File: src/rtl/load_data_unit_if.sv
// -----------------------------------------------------------------------------
// load_data_unit_if
// Bundles the request, memory read port and response signals of the load
// data unit so they travel as one port.
//   slave  : the load data unit itself
//            (takes requests and read data, drives memory reads and responses)
//   master : the environment around it
//            (EX/MEM request source, data memory, MEM/WB sink)
// Signals:
//   req_valid/req_ready/req_addr/req_op : load request handshake
//   mem_rd_en/mem_addr                  : word-aligned read request
//   mem_rvalid/mem_rdata                : read data return
//   rsp_valid/rsp_data/rsp_err          : one-cycle load result
// -----------------------------------------------------------------------------
interface load_data_unit_if #(
    parameter int ADDR_W = 32
);
    logic              req_valid;
    logic              req_ready;
    logic [ADDR_W-1:0] req_addr;
    logic [2:0]        req_op;
    logic              mem_rd_en;
    logic [ADDR_W-1:0] mem_addr;
    logic              mem_rvalid;
    logic [31:0]       mem_rdata;
    logic              rsp_valid;
    logic [31:0]       rsp_data;
    logic              rsp_err;

    modport master (
        output req_valid, req_addr, req_op, mem_rvalid, mem_rdata,
        input  req_ready, mem_rd_en, mem_addr, rsp_valid, rsp_data, rsp_err
    );

    modport slave (
        input  req_valid, req_addr, req_op, mem_rvalid, mem_rdata,
        output req_ready, mem_rd_en, mem_addr, rsp_valid, rsp_data, rsp_err
    );
endinterface

File: src/rtl/load_data_unit.sv
// -----------------------------------------------------------------------------
// load_data_unit
// Load-side byte-lane logic between the EX/MEM register and the data memory
// read port. Takes a load (byte address + funct3), issues word-aligned reads,
// picks the addressed byte/halfword/word out of the returned data, extends it
// and presents a 32-bit result for one cycle.
//
// Lane order follows the store-side mask: byte offset 0 is rdata[31:24], so a
// multi-byte value is assembled with the lowest address in its MSBs.
//
// Ports:
//   clk  : rising-edge clock
//   rst  : asynchronous active-high reset
//   bus  : load_data_unit_if.slave (request, memory read port, response)
//
// Optional build macro MISALIGNED_SPLIT_EN:
//   defined   - accesses crossing a word boundary (LH at offset 3, LW at a
//               non-zero offset) are served with two reads, word N then N+1.
//   undefined - no second read state exists; such accesses are answered with
//               rsp_err=1, rsp_data=0 without touching memory.
// -----------------------------------------------------------------------------
module load_data_unit #(
    parameter int ADDR_W = 32
) (
    input logic             clk,
    input logic             rst,
    load_data_unit_if.slave bus
);

    typedef enum logic [1:0] {
        IDLE = 2'd0,
        RD0  = 2'd1,
`ifdef MISALIGNED_SPLIT_EN
        RD1  = 2'd2,
`endif
        RESP = 2'd3
    } state_t;

    state_t            state_q, state_d;
    logic [1:0]        off_q, off_d;
    logic [2:0]        op_q, op_d;
    logic              mem_rd_en_q, mem_rd_en_d;
    logic [ADDR_W-1:0] mem_addr_q, mem_addr_d;
    logic              rsp_valid_q, rsp_valid_d;
    logic [31:0]       rsp_data_q, rsp_data_d;
    logic              rsp_err_q, rsp_err_d;
`ifdef MISALIGNED_SPLIT_EN
    logic [31:0]       word0_q, word0_d;
`endif

    // funct3 codes this unit does not implement
    function automatic logic is_illegal(input logic [2:0] op);
        return (op == 3'b011) || (op == 3'b110) || (op == 3'b111);
    endfunction

    // True when the access needs bytes from the following word too
    function automatic logic is_spanning(input logic [2:0] op, input logic [1:0] off);
        return ((op[1:0] == 2'b01) && (off == 2'd3)) ||
               ((op[1:0] == 2'b10) && (off != 2'd0));
    endfunction

    // pair holds {word at N, word at N+1}; the 32-bit window starting at the
    // byte offset then has the addressed value left-justified in it.
    function automatic logic [31:0] extract(input logic [2:0] op,
                                            input logic [1:0] off,
                                            input logic [63:0] pair);
        logic [31:0] win;
        logic [31:0] res;
        win = pair[63 - 8*int'(off) -: 32];
        case (op)
            3'b000:  res = {{24{win[31]}}, win[31:24]};
            3'b001:  res = {{16{win[31]}}, win[31:16]};
            3'b010:  res = win;
            3'b100:  res = {24'd0, win[31:24]};
            3'b101:  res = {16'd0, win[31:16]};
            default: res = 32'd0;
        endcase
        return res;
    endfunction

    // Next-state and next-output logic. Outputs are computed one cycle ahead
    // so every visible output comes straight from a flop.
    always_comb begin
        state_d     = state_q;
        off_d       = off_q;
        op_d        = op_q;
        mem_rd_en_d = 1'b0;
        mem_addr_d  = mem_addr_q;
        rsp_valid_d = 1'b0;
        rsp_data_d  = rsp_data_q;
        rsp_err_d   = rsp_err_q;
`ifdef MISALIGNED_SPLIT_EN
        word0_d     = word0_q;
`endif
        case (state_q)
            IDLE: begin
                if (bus.req_valid) begin
                    off_d = bus.req_addr[1:0];
                    op_d  = bus.req_op;
`ifdef MISALIGNED_SPLIT_EN
                    if (is_illegal(bus.req_op)) begin
`else
                    if (is_illegal(bus.req_op) || is_spanning(bus.req_op, bus.req_addr[1:0])) begin
`endif
                        state_d     = RESP;
                        rsp_valid_d = 1'b1;
                        rsp_data_d  = 32'd0;
                        rsp_err_d   = 1'b1;
                    end else begin
                        state_d     = RD0;
                        mem_rd_en_d = 1'b1;
                        mem_addr_d  = {bus.req_addr[ADDR_W-1:2], 2'b00};
                    end
                end
            end
            RD0: begin
                mem_rd_en_d = 1'b1;
                if (bus.mem_rvalid) begin
`ifdef MISALIGNED_SPLIT_EN
                    if (is_spanning(op_q, off_q)) begin
                        state_d    = RD1;
                        word0_d    = bus.mem_rdata;
                        mem_addr_d = mem_addr_q + ADDR_W'(4);
                    end else begin
                        state_d     = RESP;
                        mem_rd_en_d = 1'b0;
                        rsp_valid_d = 1'b1;
                        rsp_data_d  = extract(op_q, off_q, {bus.mem_rdata, 32'd0});
                        rsp_err_d   = 1'b0;
                    end
`else
                    state_d     = RESP;
                    mem_rd_en_d = 1'b0;
                    rsp_valid_d = 1'b1;
                    rsp_data_d  = extract(op_q, off_q, {bus.mem_rdata, 32'd0});
                    rsp_err_d   = 1'b0;
`endif
                end
            end
`ifdef MISALIGNED_SPLIT_EN
            RD1: begin
                mem_rd_en_d = 1'b1;
                if (bus.mem_rvalid) begin
                    state_d     = RESP;
                    mem_rd_en_d = 1'b0;
                    rsp_valid_d = 1'b1;
                    rsp_data_d  = extract(op_q, off_q, {word0_q, bus.mem_rdata});
                    rsp_err_d   = 1'b0;
                end
            end
`endif
            RESP: begin
                state_d = IDLE;
            end
            default: begin
                state_d = IDLE;
            end
        endcase
    end

    // All state and output flops; reset clears everything and abandons any
    // load in flight.
    always_ff @(posedge clk or posedge rst) begin
        if (rst) begin
            state_q     <= IDLE;
            off_q       <= 2'd0;
            op_q        <= 3'd0;
            mem_rd_en_q <= 1'b0;
            mem_addr_q  <= '0;
            rsp_valid_q <= 1'b0;
            rsp_data_q  <= 32'd0;
            rsp_err_q   <= 1'b0;
`ifdef MISALIGNED_SPLIT_EN
            word0_q     <= 32'd0;
`endif
        end else begin
            state_q     <= state_d;
            off_q       <= off_d;
            op_q        <= op_d;
            mem_rd_en_q <= mem_rd_en_d;
            mem_addr_q  <= mem_addr_d;
            rsp_valid_q <= rsp_valid_d;
            rsp_data_q  <= rsp_data_d;
            rsp_err_q   <= rsp_err_d;
`ifdef MISALIGNED_SPLIT_EN
            word0_q     <= word0_d;
`endif
        end
    end

    // req_ready is masked by rst so it drops the moment reset is applied
    assign bus.req_ready = (state_q == IDLE) && !rst;
    assign bus.mem_rd_en = mem_rd_en_q;
    assign bus.mem_addr  = mem_addr_q;
    assign bus.rsp_valid = rsp_valid_q;
    assign bus.rsp_data  = rsp_data_q;
    assign bus.rsp_err   = rsp_err_q;

endmodule

File: src/flat_wrapper.sv
// flat-port wrapper written by rule: the top's interface ports become plain ports
module load_data_unit_flat 
#(
    parameter int ADDR_W = 32
)
  (clk, rst, bus_req_valid, bus_req_addr, bus_req_op, bus_mem_rvalid, bus_mem_rdata, bus_req_ready, bus_mem_rd_en, bus_mem_addr, bus_rsp_valid, bus_rsp_data, bus_rsp_err);
  load_data_unit_if #(.ADDR_W(ADDR_W)) bus_i ();
  input logic clk;
  input logic rst;
  input wire logic [$bits(bus_i.req_valid)-1:0] bus_req_valid;
  input wire logic [$bits(bus_i.req_addr)-1:0] bus_req_addr;
  input wire logic [$bits(bus_i.req_op)-1:0] bus_req_op;
  input wire logic [$bits(bus_i.mem_rvalid)-1:0] bus_mem_rvalid;
  input wire logic [$bits(bus_i.mem_rdata)-1:0] bus_mem_rdata;
  output wire logic [$bits(bus_i.req_ready)-1:0] bus_req_ready;
  output wire logic [$bits(bus_i.mem_rd_en)-1:0] bus_mem_rd_en;
  output wire logic [$bits(bus_i.mem_addr)-1:0] bus_mem_addr;
  output wire logic [$bits(bus_i.rsp_valid)-1:0] bus_rsp_valid;
  output wire logic [$bits(bus_i.rsp_data)-1:0] bus_rsp_data;
  output wire logic [$bits(bus_i.rsp_err)-1:0] bus_rsp_err;
  assign bus_i.req_valid = bus_req_valid;
  assign bus_i.req_addr = bus_req_addr;
  assign bus_i.req_op = bus_req_op;
  assign bus_i.mem_rvalid = bus_mem_rvalid;
  assign bus_i.mem_rdata = bus_mem_rdata;
  assign bus_req_ready = bus_i.req_ready;
  assign bus_mem_rd_en = bus_i.mem_rd_en;
  assign bus_mem_addr = bus_i.mem_addr;
  assign bus_rsp_valid = bus_i.rsp_valid;
  assign bus_rsp_data = bus_i.rsp_data;
  assign bus_rsp_err = bus_i.rsp_err;
  load_data_unit #(.ADDR_W(ADDR_W)) u_core (.clk(clk), .rst(rst), .bus(bus_i));
endmodule
File: config.mk
export PLATFORM = asap7
export DESIGN_NAME = load_data_unit_flat
export DESIGN_NICKNAME = d
export VERILOG_FILES = /design/src/rtl/load_data_unit_if.sv /design/src/rtl/load_data_unit.sv /design/src/flat_wrapper.sv
export SDC_FILE = /design/constraint.sdc
export NUM_CORES = 1
export LEC_CHECK = 0
export ABC_AREA = 1
export BUFFER_PORTS_ARGS = -buffer_cell BUFx2_ASAP7_75t_R
export CAP_MARGIN = 0
export CORE_AREA = 1 1 13.1 13.3
export CORNER = WC
export CTS_CLUSTER_DIAMETER = 50
export DETAILED_ROUTE_END_ITERATION = 12
export DIE_AREA = 0 0 14.1 14.3
export PLACE_DENSITY = 0.76
export SYNTH_ARGS = -nofsm -noshare
export SYNTH_HDL_FRONTEND = slang
export SYNTH_SLANG_ARGS = --single-unit
export TNS_END_PERCENT = 100
File: constraint.sdc
# times in ps, capacitances in fF
create_clock -name clk -period 420 [get_ports clk]
set_input_delay 0 -clock clk [delete_from_list [all_inputs] [get_ports clk]]
set_output_delay 0 -clock clk [all_outputs]
set_load 0.5 [all_outputs]
==> results of run 1 <==
## worst paths after layout
check / start / endpoint / slack (ps)
setup / recovery: u_core.off_q[1] / u_core.bus.rsp_data[2] / 13
hold / removal: bus_mem_rdata[30] / u_core.bus.rsp_data[14] / 1
setup reg to reg: u_core.off_q[1] / u_core.bus.rsp_data[2] / 13
hold reg to reg: u_core.bus.rsp_data[18] / u_core.bus.rsp_data[18] / 82
max in group asynchronous: rst / u_core.bus.mem_addr[9] / 327
min in group asynchronous: rst / u_core.op_q[0] / 15
## kinds of logic after synthesis
kind of cell | after synthesis | synth area share [%]
AOI/OAI and AO/OA | 180 | 28.9
buffers and inverters | 163 | 12.4
DFF | 72 | 38.0
other | 2 | 0.122
and+or+nand+nor | 165 | 20.5
## final cells by class
| class | count | area [um^2] |
|---|---|---|
| sequential | 72 | 27.3 |
| timing repair buffer | 297 | 22.4 |
| fill | 745 | 47.8 |
| multi-input combinational | 345 | 35.6 |
| tap | 90 | 2.62 |
| inverter | 129 | 5.83 |
| clock buffer | 14 | 1.39 |
| tie | 74 | 3.24 |
| clock inverter | 2 | 0.175 |
## sequential cells by signal, indices dropped and copies added (netlist names)
register,flops
u_core.op_q,3
u_core.bus.mem_rd_en,1
u_core.bus.rsp_err,1
u_core.off_q,2
u_core.bus.rsp_valid,1
u_core.bus.rsp_data,32
u_core.state_q,2
u_core.bus.mem_addr,30
## critical path: stages (launching register included)
cell,delay [ps]
DFFASRHQNx1,129
INVx2,37
BUFx2,85
NOR2x1,44
NAND2x1,32
OAI21x1,22
OAI21x1,30
NAND2x1,18
## Yosys cell counts
master       instances
AND2x2               6
AND2x4               2
AND3x1               9
AO21x1               7
AOI21x1             43
AOI22x1              1
BUFx12f              1
BUFx2               17
BUFx3               10
BUFx4f               1
BUFx5                3
BUFx6f               2
DFFASRHQNx1         72
INVx1              124
INVx2                4
INVx8                1
NAND2x1            100
NAND3x1              1
NOR2x1              42
NOR2x2               2
OA21x2               4
OAI21x1            125
OR2x2                3
TIEHIx1              1
TIELOx1              1
## layer usage
| metal | share of wire (%) | global-route usage (%) | vias up |
|---|---|---|---|
| M6 | 0 | 0 | 0 |
| M5 | 3.2 | 2.99 | 0 |
| M2 | 35 | 23.1 | 3232 |
| M4 | 11 | 3.37 | 61 |
| M3 | 51 | 21.6 | 357 |
| M7 | 0 | 0 | - |
| M1 | - | - | 2393 |
## power groups by stage
stage	registers (mW)	clock network (mW)	logic, mW
after detailed placement	0.286	0	0.646
after global placement	0.284	0	0.635
final	0.282	0.0998	0.674
after global routing	0.285	0.106	0.713
after CTS	0.281	0.102	0.671
after floorplan	0.281	0	0.509
## what timing repair did
item                                    in CTS  in global routing
hold endpoints to repair                    77                  4
endpoints found under the setup margin       0                 25
hold buffers                               126                  4
resized for setup                            0                  5
==> results.md, run 1 <==
* M2 wire length at 590 um
* Clock Tree Root: BUFx4
* Final Skew at 6.69 ps
* Largest net degree at the start of global routing at 42
* PwrDens at 10700 nW/um^2
* Max_cap viols at 0
* Detailed-route via count at 6043
* First-pass GRT wire length at 2.77 mm
* Row cnt at 45
* Hold Vio Cnt, Final at 0
* Initial detailed-routing violation count at 127
* Residual overflow from global routing at 0
* H-tree depth at 3
* Synth Register Bits at 72
* Setup tns final at 0 ps
* Hold path depth at 7
* Post-CTS Setup Repair Bufs at 0
* Clock Power Share at 9.4%
* Yosys cell types at 25
* Post-route cell area at 98.5 um^2
* Final Max Slew Viols at 0
* CP endpoint kind: register
* Hold_ws at 1.13 ps
* Non-Filler Instances at 1023
* WL final at 1.68 mm
* CTS sink count at 72
* Avg WL per Cell at 1.64 um
* Post-DP HPWL at 1.24 mm
* Status: complete, no violations
* Top cells by area, synth: DFFASRHQNx1, OAI21x1, NAND2x1
* Synthesized area at 71.8 um^2
* Worst Max-Slew Pin Slew at 204 ps
* CP Launch Type: register
* Critical path class: register to register
* Total instance count after detailed placement at 877
* Num CTS Buffers at 9
* Core Area at 146 um^2
* Slew HR at 36.1%
* Comb pwr share at 63.8%
* Fin util at 67.3%
* Hold WC Path Type: primary input to register
* Yosys top cell by area: DFFASRHQNx1
* GPL Wtd Cong at 0.561
* NumNets Final at 999
* Pre-antenna DRT Iters at 4
* CTS clk-pin slew, worst paths at 36 ps
* Die ar. at 202 um^2
* Leak at 974 nW
* CP Max Fanout at 13
* Initial core utilization at 49.1%
* # DRC at 0
* I/O pins at 139
* Total track usage at 10.5%
* Die H at 14.3 um
* Post-DR vias/cell at 5.91
* Max Clk Rate at 2.46 GHz
* Final setup violation count at 0
* Arrival time worst endpoint at 492 ps
* Vias in the first global route at 5944
* Fraction of layout cells with a size suffix above 1 at 36.1%
* Place WS at 8.85 ps
* CTS tree: built
* Fraction of the cycle the final worst path needs at 96.9%
* RSZ-0062 raised after global routing: no
* Die span in x at 14.1 um
* Most frequent cells in the layout: BUFx2, OAI21x1, INVx1
* Switch Pwr at 0.494 mW
* Final WS setup at 13.2 ps
* Syn. warnings at 1
* Sequential share of power at 26.7%
* Sw frac at 46.8%
* VDD IR-drop max at 0.00358 V
* Power Total at 1.06 mW
* Pint at 0.561 mW
* Port buffer count at 136
* Area Growth Syn to Fin at 37.2%
* Placed Instance Area at 87.3 um^2
* WL M3 at 854 um
* Worst EP required at 505 ps
* Commonest non-fill, non-tap cell in the layout: BUFx2
* Diode count at 0
* Synth Instances at 582
* Synth top area share at 38.0%
* Clock buffer depth at 2
* Worst skew pair latency at 93 ps
* FF-to-FF path depth at 7
* Antenna viol nets, final at 0
* Seq/Total Area, Yosys at 38.0%
* M4 WL post-DR at 184 um
* Synth Area per Inst at 0.123 um^2
* Crit path time final at 407 ps
Note: power is estimated with default switching activity, not from simulation.
==> run 2, diff against run 1 <==
- CAP_MARGIN: 0 -> 20
- CTS_CLUSTER_SIZE: not set -> 8
- clock period: 420 -> 520 ps (I/O delays scaled with it)
==> run 2 against run 1 <==
Compared with the run above: design area down 2.4%; cell count down 2.9%; sequential power down 18%; via count down 3.4%; die area unchanged; power down 20%; register-to-register slack better by 51 ps; global-route usage down 0.32 points; critical path depth unchanged; critical endpoint unchanged.
==> results.md, run 2 (synthesis results as in run 1) <==
* H-tree depth at 3 (unchanged)
* Antenna viol nets, final at 0 (unchanged)
* Hold WC Path Type: primary input to register (unchanged)
* Core Area at 146 um^2 (unchanged)
* Diode count at 0 (unchanged)
* Hold path depth at 7 (unchanged)
* Port buffer count at 136 (unchanged)
* Num CTS Buffers at 9 (unchanged)
* Crit path largest cell delay at 153 ps (was 129 ps)
* Avg WL per Cell at 1.64 um (about the same)
* Die span in x at 14.1 um (unchanged)
* NumNets Final at 969 (was 999)
* Detailed-route via count at 5840 (was 6043)
* Worst Hold End: u_core.bus.rsp_data[19] (was u_core.bus.rsp_data[14])
* Commonest non-fill, non-tap cell in the layout: BUFx2 (unchanged)
* Area Growth Syn to Fin at 33.9% (was 37.2%)
* Critical path class: register to register (unchanged)
* Arrival time worst endpoint at 515 ps (was 492 ps)
* Setup tns final at 0 ps (unchanged)
* Post-DP HPWL at 1.18 mm (was 1.24 mm)
* CP bufs+invs at 2 (unchanged)
* Clock buffer depth at 2 (unchanged)
* Worst Max-Slew Pin Slew at 231 ps (was 204 ps)
* Most frequent cells in the layout: BUFx2, OAI21x1, INVx1 (unchanged)
* CTS tree: built (unchanged)
* Total track usage at 10.2% (was 10.5%)
* Initial core utilization at 49.1% (unchanged)
* CTS sink count at 72 (unchanged)
* Vias in the first global route at 5664 (was 5944)
* RR Startpoint: u_core.off_q[0] (was u_core.off_q[1])
* Row cnt at 45 (unchanged)
* Final Max Slew Viols at 0 (unchanged)
* Final setup violation count at 0 (unchanged)
* Hold_ws at 2.10 ps (was 1.13 ps)
* Leak at 940 nW (was 974 nW)
* CP delay by family, top: flip-flops (unchanged)
* Die H at 14.3 um (unchanged)
* RSZ-0062 raised after global routing: no (unchanged)
* R2R setup slack at 64 ps (was 13 ps)
* Hold Path Origin: bus_mem_rdata[3] (was bus_mem_rdata[30])
* Initial detailed-routing violation count at 108 (was 127)
* # DRC at 0 (unchanged)
* Reg-to-Reg End: u_core.bus.rsp_data[2] (unchanged)
* Status: complete, no violations (unchanged)
* Final Skew at 6.64 ps (was 6.69 ps)
* CP Launch Type: register (unchanged)
* Clock Tree Root: BUFx4 (unchanged)
* PwrDens at 8800 nW/um^2 (was 10700 nW/um^2)
* Largest net degree at the start of global routing at 42 (unchanged)
* Slowest CP cell: DFFASRHQNx1 (unchanged)
* Max FFs per register at 32 (unchanged)
* I/O pins at 139 (unchanged)
* Residual overflow from global routing at 0 (unchanged)
* Worst EP required at 579 ps (was 505 ps)
* Hold Vio Cnt, Final at 0 (unchanged)
* Slew HR at 27.8% (was 36.1%)
* FF-to-FF path depth at 7 (unchanged)
* WL final at 1.63 mm (was 1.68 mm)
* CP Max Fanout at 41 (was 13)
* First-pass GRT wire length at 2.68 mm (was 2.77 mm)
* Max_cap viols at 0 (unchanged)
* Critical Path, Cell by Cell: BUFx6f > NAND2x1 > AOI21x1 > INVx1 > AOI21x1 > OAI21x1 > NAND2x1 (was INVx2 > BUFx2 > NOR2x1 > NAND2x1 > OAI21x1 > OAI21x1 > NAND2x1)
* Post-CTS Setup Repair Bufs at 0 (unchanged)
* Post-DR vias/cell at 5.88 (was 5.91)
* Fraction of the cycle the final worst path needs at 87.6% (was 96.9%)
* GPL Wtd Cong at 0.577 (was 0.561)
* CTS clk-pin slew, worst paths at 37 ps (was 36 ps)
* Max Clk Rate at 2.19 GHz (was 2.46 GHz)
* Crit path time final at 456 ps (was 407 ps)
* Worst skew pair latency at 91 ps (was 93 ps)
* VDD IR-drop max at 0.00282 V (was 0.00358 V)
* CP endpoint kind: register (unchanged)
* Fraction of layout cells with a size suffix above 1 at 33.9% (was 36.1%)
* Pre-antenna DRT Iters at 3 (was 4)
* Die ar. at 202 um^2 (unchanged)
## run 2: cell count changes in the layout (fill, tap and decap cells not counted), sizes merged
| cell | previous run | this run |
|---|---|---|
| BUF | 311 | 280 |
| INV | 131 | 132 |
## run 2: layer usage
layer  GRT usage, %  up-vias  routed length (um)
M7                0        -                   0
M6                0        0                   0
M5             2.55        0                  47
M4             2.92       58                 165
M3             21.5      327                 836
M2             22.4     3122                 576
M1                -     2333                   -
## run 2: layout make-up
| type | instances | area [um^2] |
|---|---|---|
| Clock buffer | 13 | 1.71 |
| Clock inverter | 3 | 0.233 |
| Fill cell | 735 | 50.1 |
| Inverter | 129 | 5.83 |
| Multi-Input combinational cell | 345 | 35.5 |
| Sequential cell | 72 | 27.3 |
| Tap cell | 90 | 2.62 |
| Tie cell | 74 | 3.24 |
| Timing Repair Buffer | 267 | 19.8 |
## run 2: how the worst max path moves through the flow
| stage | startpoint | endpoint | slack, ps | cells past startpoint |
|---|---|---|---|---|
| detailed placement | u_core.off_q[0] | u_core.bus.rsp_data[27] | 69 | 7 |
| global route | u_core.off_q[0] | u_core.bus.rsp_data[27] | 50 | 7 |
| finish | u_core.off_q[0] | u_core.bus.rsp_data[2] | 64 | 7 |
| global placement | u_core.off_q[0] | u_core.bus.rsp_data[19] | 80 | 7 |
| floorplan | u_core.off_q[0] | u_core.bus.rsp_data[24] | 125 | 8 |
| CTS | u_core.off_q[0] | u_core.bus.rsp_data[27] | 61 | 7 |
## run 2: what timing repair did
action	in CTS	in global routing
gates resized for setup	0	0
hold buffers	113	1
endpoints found under the hold margin	77	1
## run 2: through the flow
step	instances	power (mW)	utilization (%)	cell area, um^2	setup slack, ps
finish	993	0.846	65.7	96.2	64.4
global route	993	0.884	65.7	96.2	49.7
CTS	992	0.846	65.7	96.1	61.0
detailed placement	863	0.736	58.7	85.9	69.2
global placement	863	0.727	58.7	85.9	79.9
floorplan	654	0.639	-	75.0	125
## run 2: power breakdown
part / internal [mW] / switching [mW] / total (mW)
Combinational: 0.199 / 0.320 / 0.520
Clock: 0.0502 / 0.0445 / 0.0947
Sequential: 0.202 / 0.0295 / 0.232
Total: 0.451 / 0.394 / 0.846
## run 2: worst reg2reg max path, stage delays in order (launching register included)
cell	delay (ps)
DFFASRHQNx1	153
BUFx6f	87
NAND2x1	51
AOI21x1	29
INVx1	30
AOI21x1	24
OAI21x1	25
NAND2x1	24
==> run 3, diff against run 2 <==
- ABC_AREA: 1 -> not set
- BUFFER_PORTS_ARGS: -buffer_cell BUFx2_ASAP7_75t_R -> -buffer_cell BUFx4_ASAP7_75t_R
- CORE_AREA: 1 1 13.1 13.3 -> 1 1 12 12.2
- CTS_BUF_LIST: not set -> BUFx8_ASAP7_75t_R
- DIE_AREA: 0 0 14.1 14.3 -> 0 0 13 13.2
- PLACE_DENSITY: 0.76 -> 0.77
==> run 3 against run 2 <==
Compared with the run above: core utilization up 3.4 points; synthesized cell count down 27%; combinational power down 28%; critical endpoint is now u_core.bus.mem_addr[13]; highest routed layer unchanged; sequential power up 4%; power down 16%; clock skew down 1.7 ps; register-to-register slack better by 4 ps; die area down 15%; global-route usage down 0.088 points; setup slack better by 3.8 ps; cell count down 21%.
==> results.md, run 3 <==
* Status: complete, no violations (unchanged)
* Final WS setup at 68.1 ps (was 64.4 ps)
* Worst EP required at 565 ps (was 579 ps)
* Avg WL per Cell at 1.78 um (was 1.64 um)
* Post-DP HPWL at 1.04 mm (was 1.18 mm)
* Antenna viol nets, final at 0 (unchanged)
* Area Growth Syn to Fin at 43.1% (was 33.9%)
* PwrDens at 8450 nW/um^2 (was 8800 nW/um^2)
* Leak at 939 nW (was 940 nW)
* Max_cap viols at 0 (unchanged)
* NumNets Final at 767 (was 969)
* Die ar. at 172 um^2 (was 202 um^2)
* Total track usage at 10.1% (was 10.2%)
* Synthesized area at 58.7 um^2 (was 71.8 um^2)
* Largest net degree at the start of global routing at 73 (was 42)
* Yosys top cell by area: DFFASRHQNx1 (unchanged)
* FF-to-FF path depth at 6 (was 7)
* Die H at 13.2 um (was 14.3 um)
* Diode count at 0 (unchanged)
* GPL Wtd Cong at 0.553 (was 0.577)
* Commonest non-fill, non-tap cell in the layout: BUFx4 (was BUFx2)
* Max Clk Rate at 2.21 GHz (was 2.19 GHz)
* Row cnt at 41 (was 45)
* Vias in the first global route at 4684 (was 5664)
* Worst skew pair latency at 76 ps (was 91 ps)
* Setup tns final at 0 ps (unchanged)
* Fraction of the cycle the final worst path needs at 86.9% (was 87.6%)
* Yosys cell types at 26 (was 25)
* Clock buffer depth at 2 (unchanged)
* Residual overflow from global routing at 0 (unchanged)
* Main synth FF type: DFFASRHQNx1 (unchanged)
* Worst Max-Slew Pin Slew at 216 ps (was 231 ps)
* CTS clk-pin slew, worst paths at 24 ps (was 37 ps)
* Crit path time final at 452 ps (was 456 ps)
* Synth Instances at 423 (was 582)
* Count leader, synth: INVx1 (was OAI21x1)
* Asr flop ratio synth at 100% (unchanged)
* H-tree depth at 3 (unchanged)
* Num CTS Buffers at 9 (unchanged)
* Detailed-route via count at 4928 (was 5840)
* Final Skew at 4.89 ps (was 6.64 ps)
* Port buffer count at 136 (unchanged)
* VDD IR-drop max at 0.00473 V (was 0.00282 V)
* CTS tree: built (unchanged)
* Final Max Slew Viols at 0 (unchanged)
* Hold WC Path Type: primary input to asynchronous set/reset pin (was primary input to register)
* Synth top area share at 46.5% (was 38.0%)
* WL final at 1.40 mm (was 1.63 mm)
* Max FFs per register at 32 (unchanged)
* CP endpoint kind: register (unchanged)
* Most frequent cells in the layout: BUFx4, INVx1, BUFx2 (was BUFx2, OAI21x1, INVx1)
* RSZ-0062 raised after global routing: no (unchanged)
* CP Launch Type: register (unchanged)
* Die span in x at 13 um (was 14.1 um)
* CTS sink count at 72 (unchanged)
* Initial core utilization at 48.4% (was 49.1%)
* I/O pins at 139 (unchanged)
* Initial detailed-routing violation count at 162 (was 108)
* Core Area at 121 um^2 (was 146 um^2)
* Pre-antenna DRT Iters at 4 (was 3)
* First-pass GRT wire length at 2.27 mm (was 2.68 mm)
* Clock Tree Root: BUFx8 (was BUFx4)
* Critical path class: register to register (unchanged)
* Hold_ws at 6.15 ps (was 2.10 ps)
* Hold Vio Cnt, Final at 0 (unchanged)
* CP Max Fanout at 21 (was 41)
* CTS-repair resized insts at 0 (unchanged)
* Final setup violation count at 0 (unchanged)
* Post-route cell area at 84.0 um^2 (was 96.2 um^2)
* Synth Register Bits at 72 (unchanged)
* Top cells by area, synth: DFFASRHQNx1, OA21x2, INVx1 (was DFFASRHQNx1, OAI21x1, NAND2x1)
* # DRC at 0 (unchanged)
* Slew HR at 32.4% (was 27.8%)
* Fraction of layout cells with a size suffix above 1 at 50.1% (was 33.9%)
* Placed Instance Area at 76.9 um^2 (was 85.9 um^2)
* Arrival time worst endpoint at 497 ps (was 515 ps)
* Place WS at 79.4 ps (was 69.2 ps)
* Syn. warnings at 1 (unchanged)
* Seq/Total Area, Yosys at 46.5% (was 38.0%)
* Synth Area per Inst at 0.139 um^2 (was 0.123 um^2)
* Post-DR vias/cell at 6.29 (was 5.88)
* Most frequent cells after synthesis: INVx1, DFFASRHQNx1, OA21x2, AND2x2, NAND2x1 (was OAI21x1, INVx1, NAND2x1, DFFASRHQNx1, AOI21x1)
-- run 3: cell count changes after synthesis, sizes merged, moves of 8 or more --
cell,before,now
AO21,7,26
AOI21,43,3
AO22,0,22
NAND2,100,33
OR2,3,13
NOR2,44,1
OAI21,125,1
AND2,8,35
BUF,34,26
AO221,0,29
INV,129,76
OA21,4,57
-- run 3: final cells by class --
class / count / area [um^2]
sequential: 72 / 27.3
tap: 82 / 2.39
clock inverter: 7 / 0.394
tie: 74 / 3.24
clock buffer: 9 / 1.57
fill: 616 / 37.4
multi-input combinational: 247 / 25.7
timing repair buffer: 216 / 20.0
inverter: 76 / 3.35
-- run 3: layer usage --
layer,global-route usage [%],wire [um],up-vias,part of all wire [%]
M1,-,-,1896,-
M2,23.0,509,2613,36
M3,19.8,680,325,49
M4,3.56,141,94,10
M5,3.37,65,0,4.7
M6,0,0,0,0
M7,0,0,-,0
-- run 3: power breakdown --
part           total [mW]  internal, mW  leakage, nW  switching (mW)
clock network      0.0929        0.0487         34.3          0.0441
registers           0.241         0.206          168          0.0348
logic               0.376         0.224          737           0.151
-- run 3: path summary, 6_finish.rpt --
path                                     from                      end  slack, ps
max                         u_core.state_q[1]  u_core.bus.mem_addr[13]         68
min in group clk             bus_mem_rdata[7]   u_core.bus.rsp_data[7]          7
min reg2reg                u_core.bus.rsp_err       u_core.bus.rsp_err         88
min                                       rst  u_core.bus.mem_addr[29]          6
max in group asynchronous                 rst   u_core.bus.rsp_data[5]        446
max reg2reg                 u_core.state_q[1]  u_core.bus.mem_addr[13]         68
-- run 3: stage by stage --
step | utilization, % | power (mW) | instances
3_5_place_dp | 63.4 | 0.611 | 697
4_1_cts | 69.2 | 0.712 | 783
2_1_floorplan | - | 0.485 | 495
6_report | 69.2 | 0.710 | 783
3_3_place_gp | 63.4 | 0.607 | 697
5_1_grt | 69.2 | 0.739 | 783
-- run 3: logic make-up after synthesis --
logic type	share of synthesized area, %
other	0.149
AND/OR/NAND/NOR	15.3
buffers and inverters	9.54
AO/OA/AOI/OAI	28.5
flip-flops	46.5
-- run 3: critical path: stages (launching register included) --
cell         delay [ps]
DFFASRHQNx1         108
INVx1                29
OR3x1                69
AO21x2               85
BUFx6f               60
NAND2x1              25
OA21x2               35
-- run 3: what timing repair did --
item | CTS | global route
setup buffers | 0 | 0
hold buffers | 70 | 0
hold endpoints to repair | 37 | 0
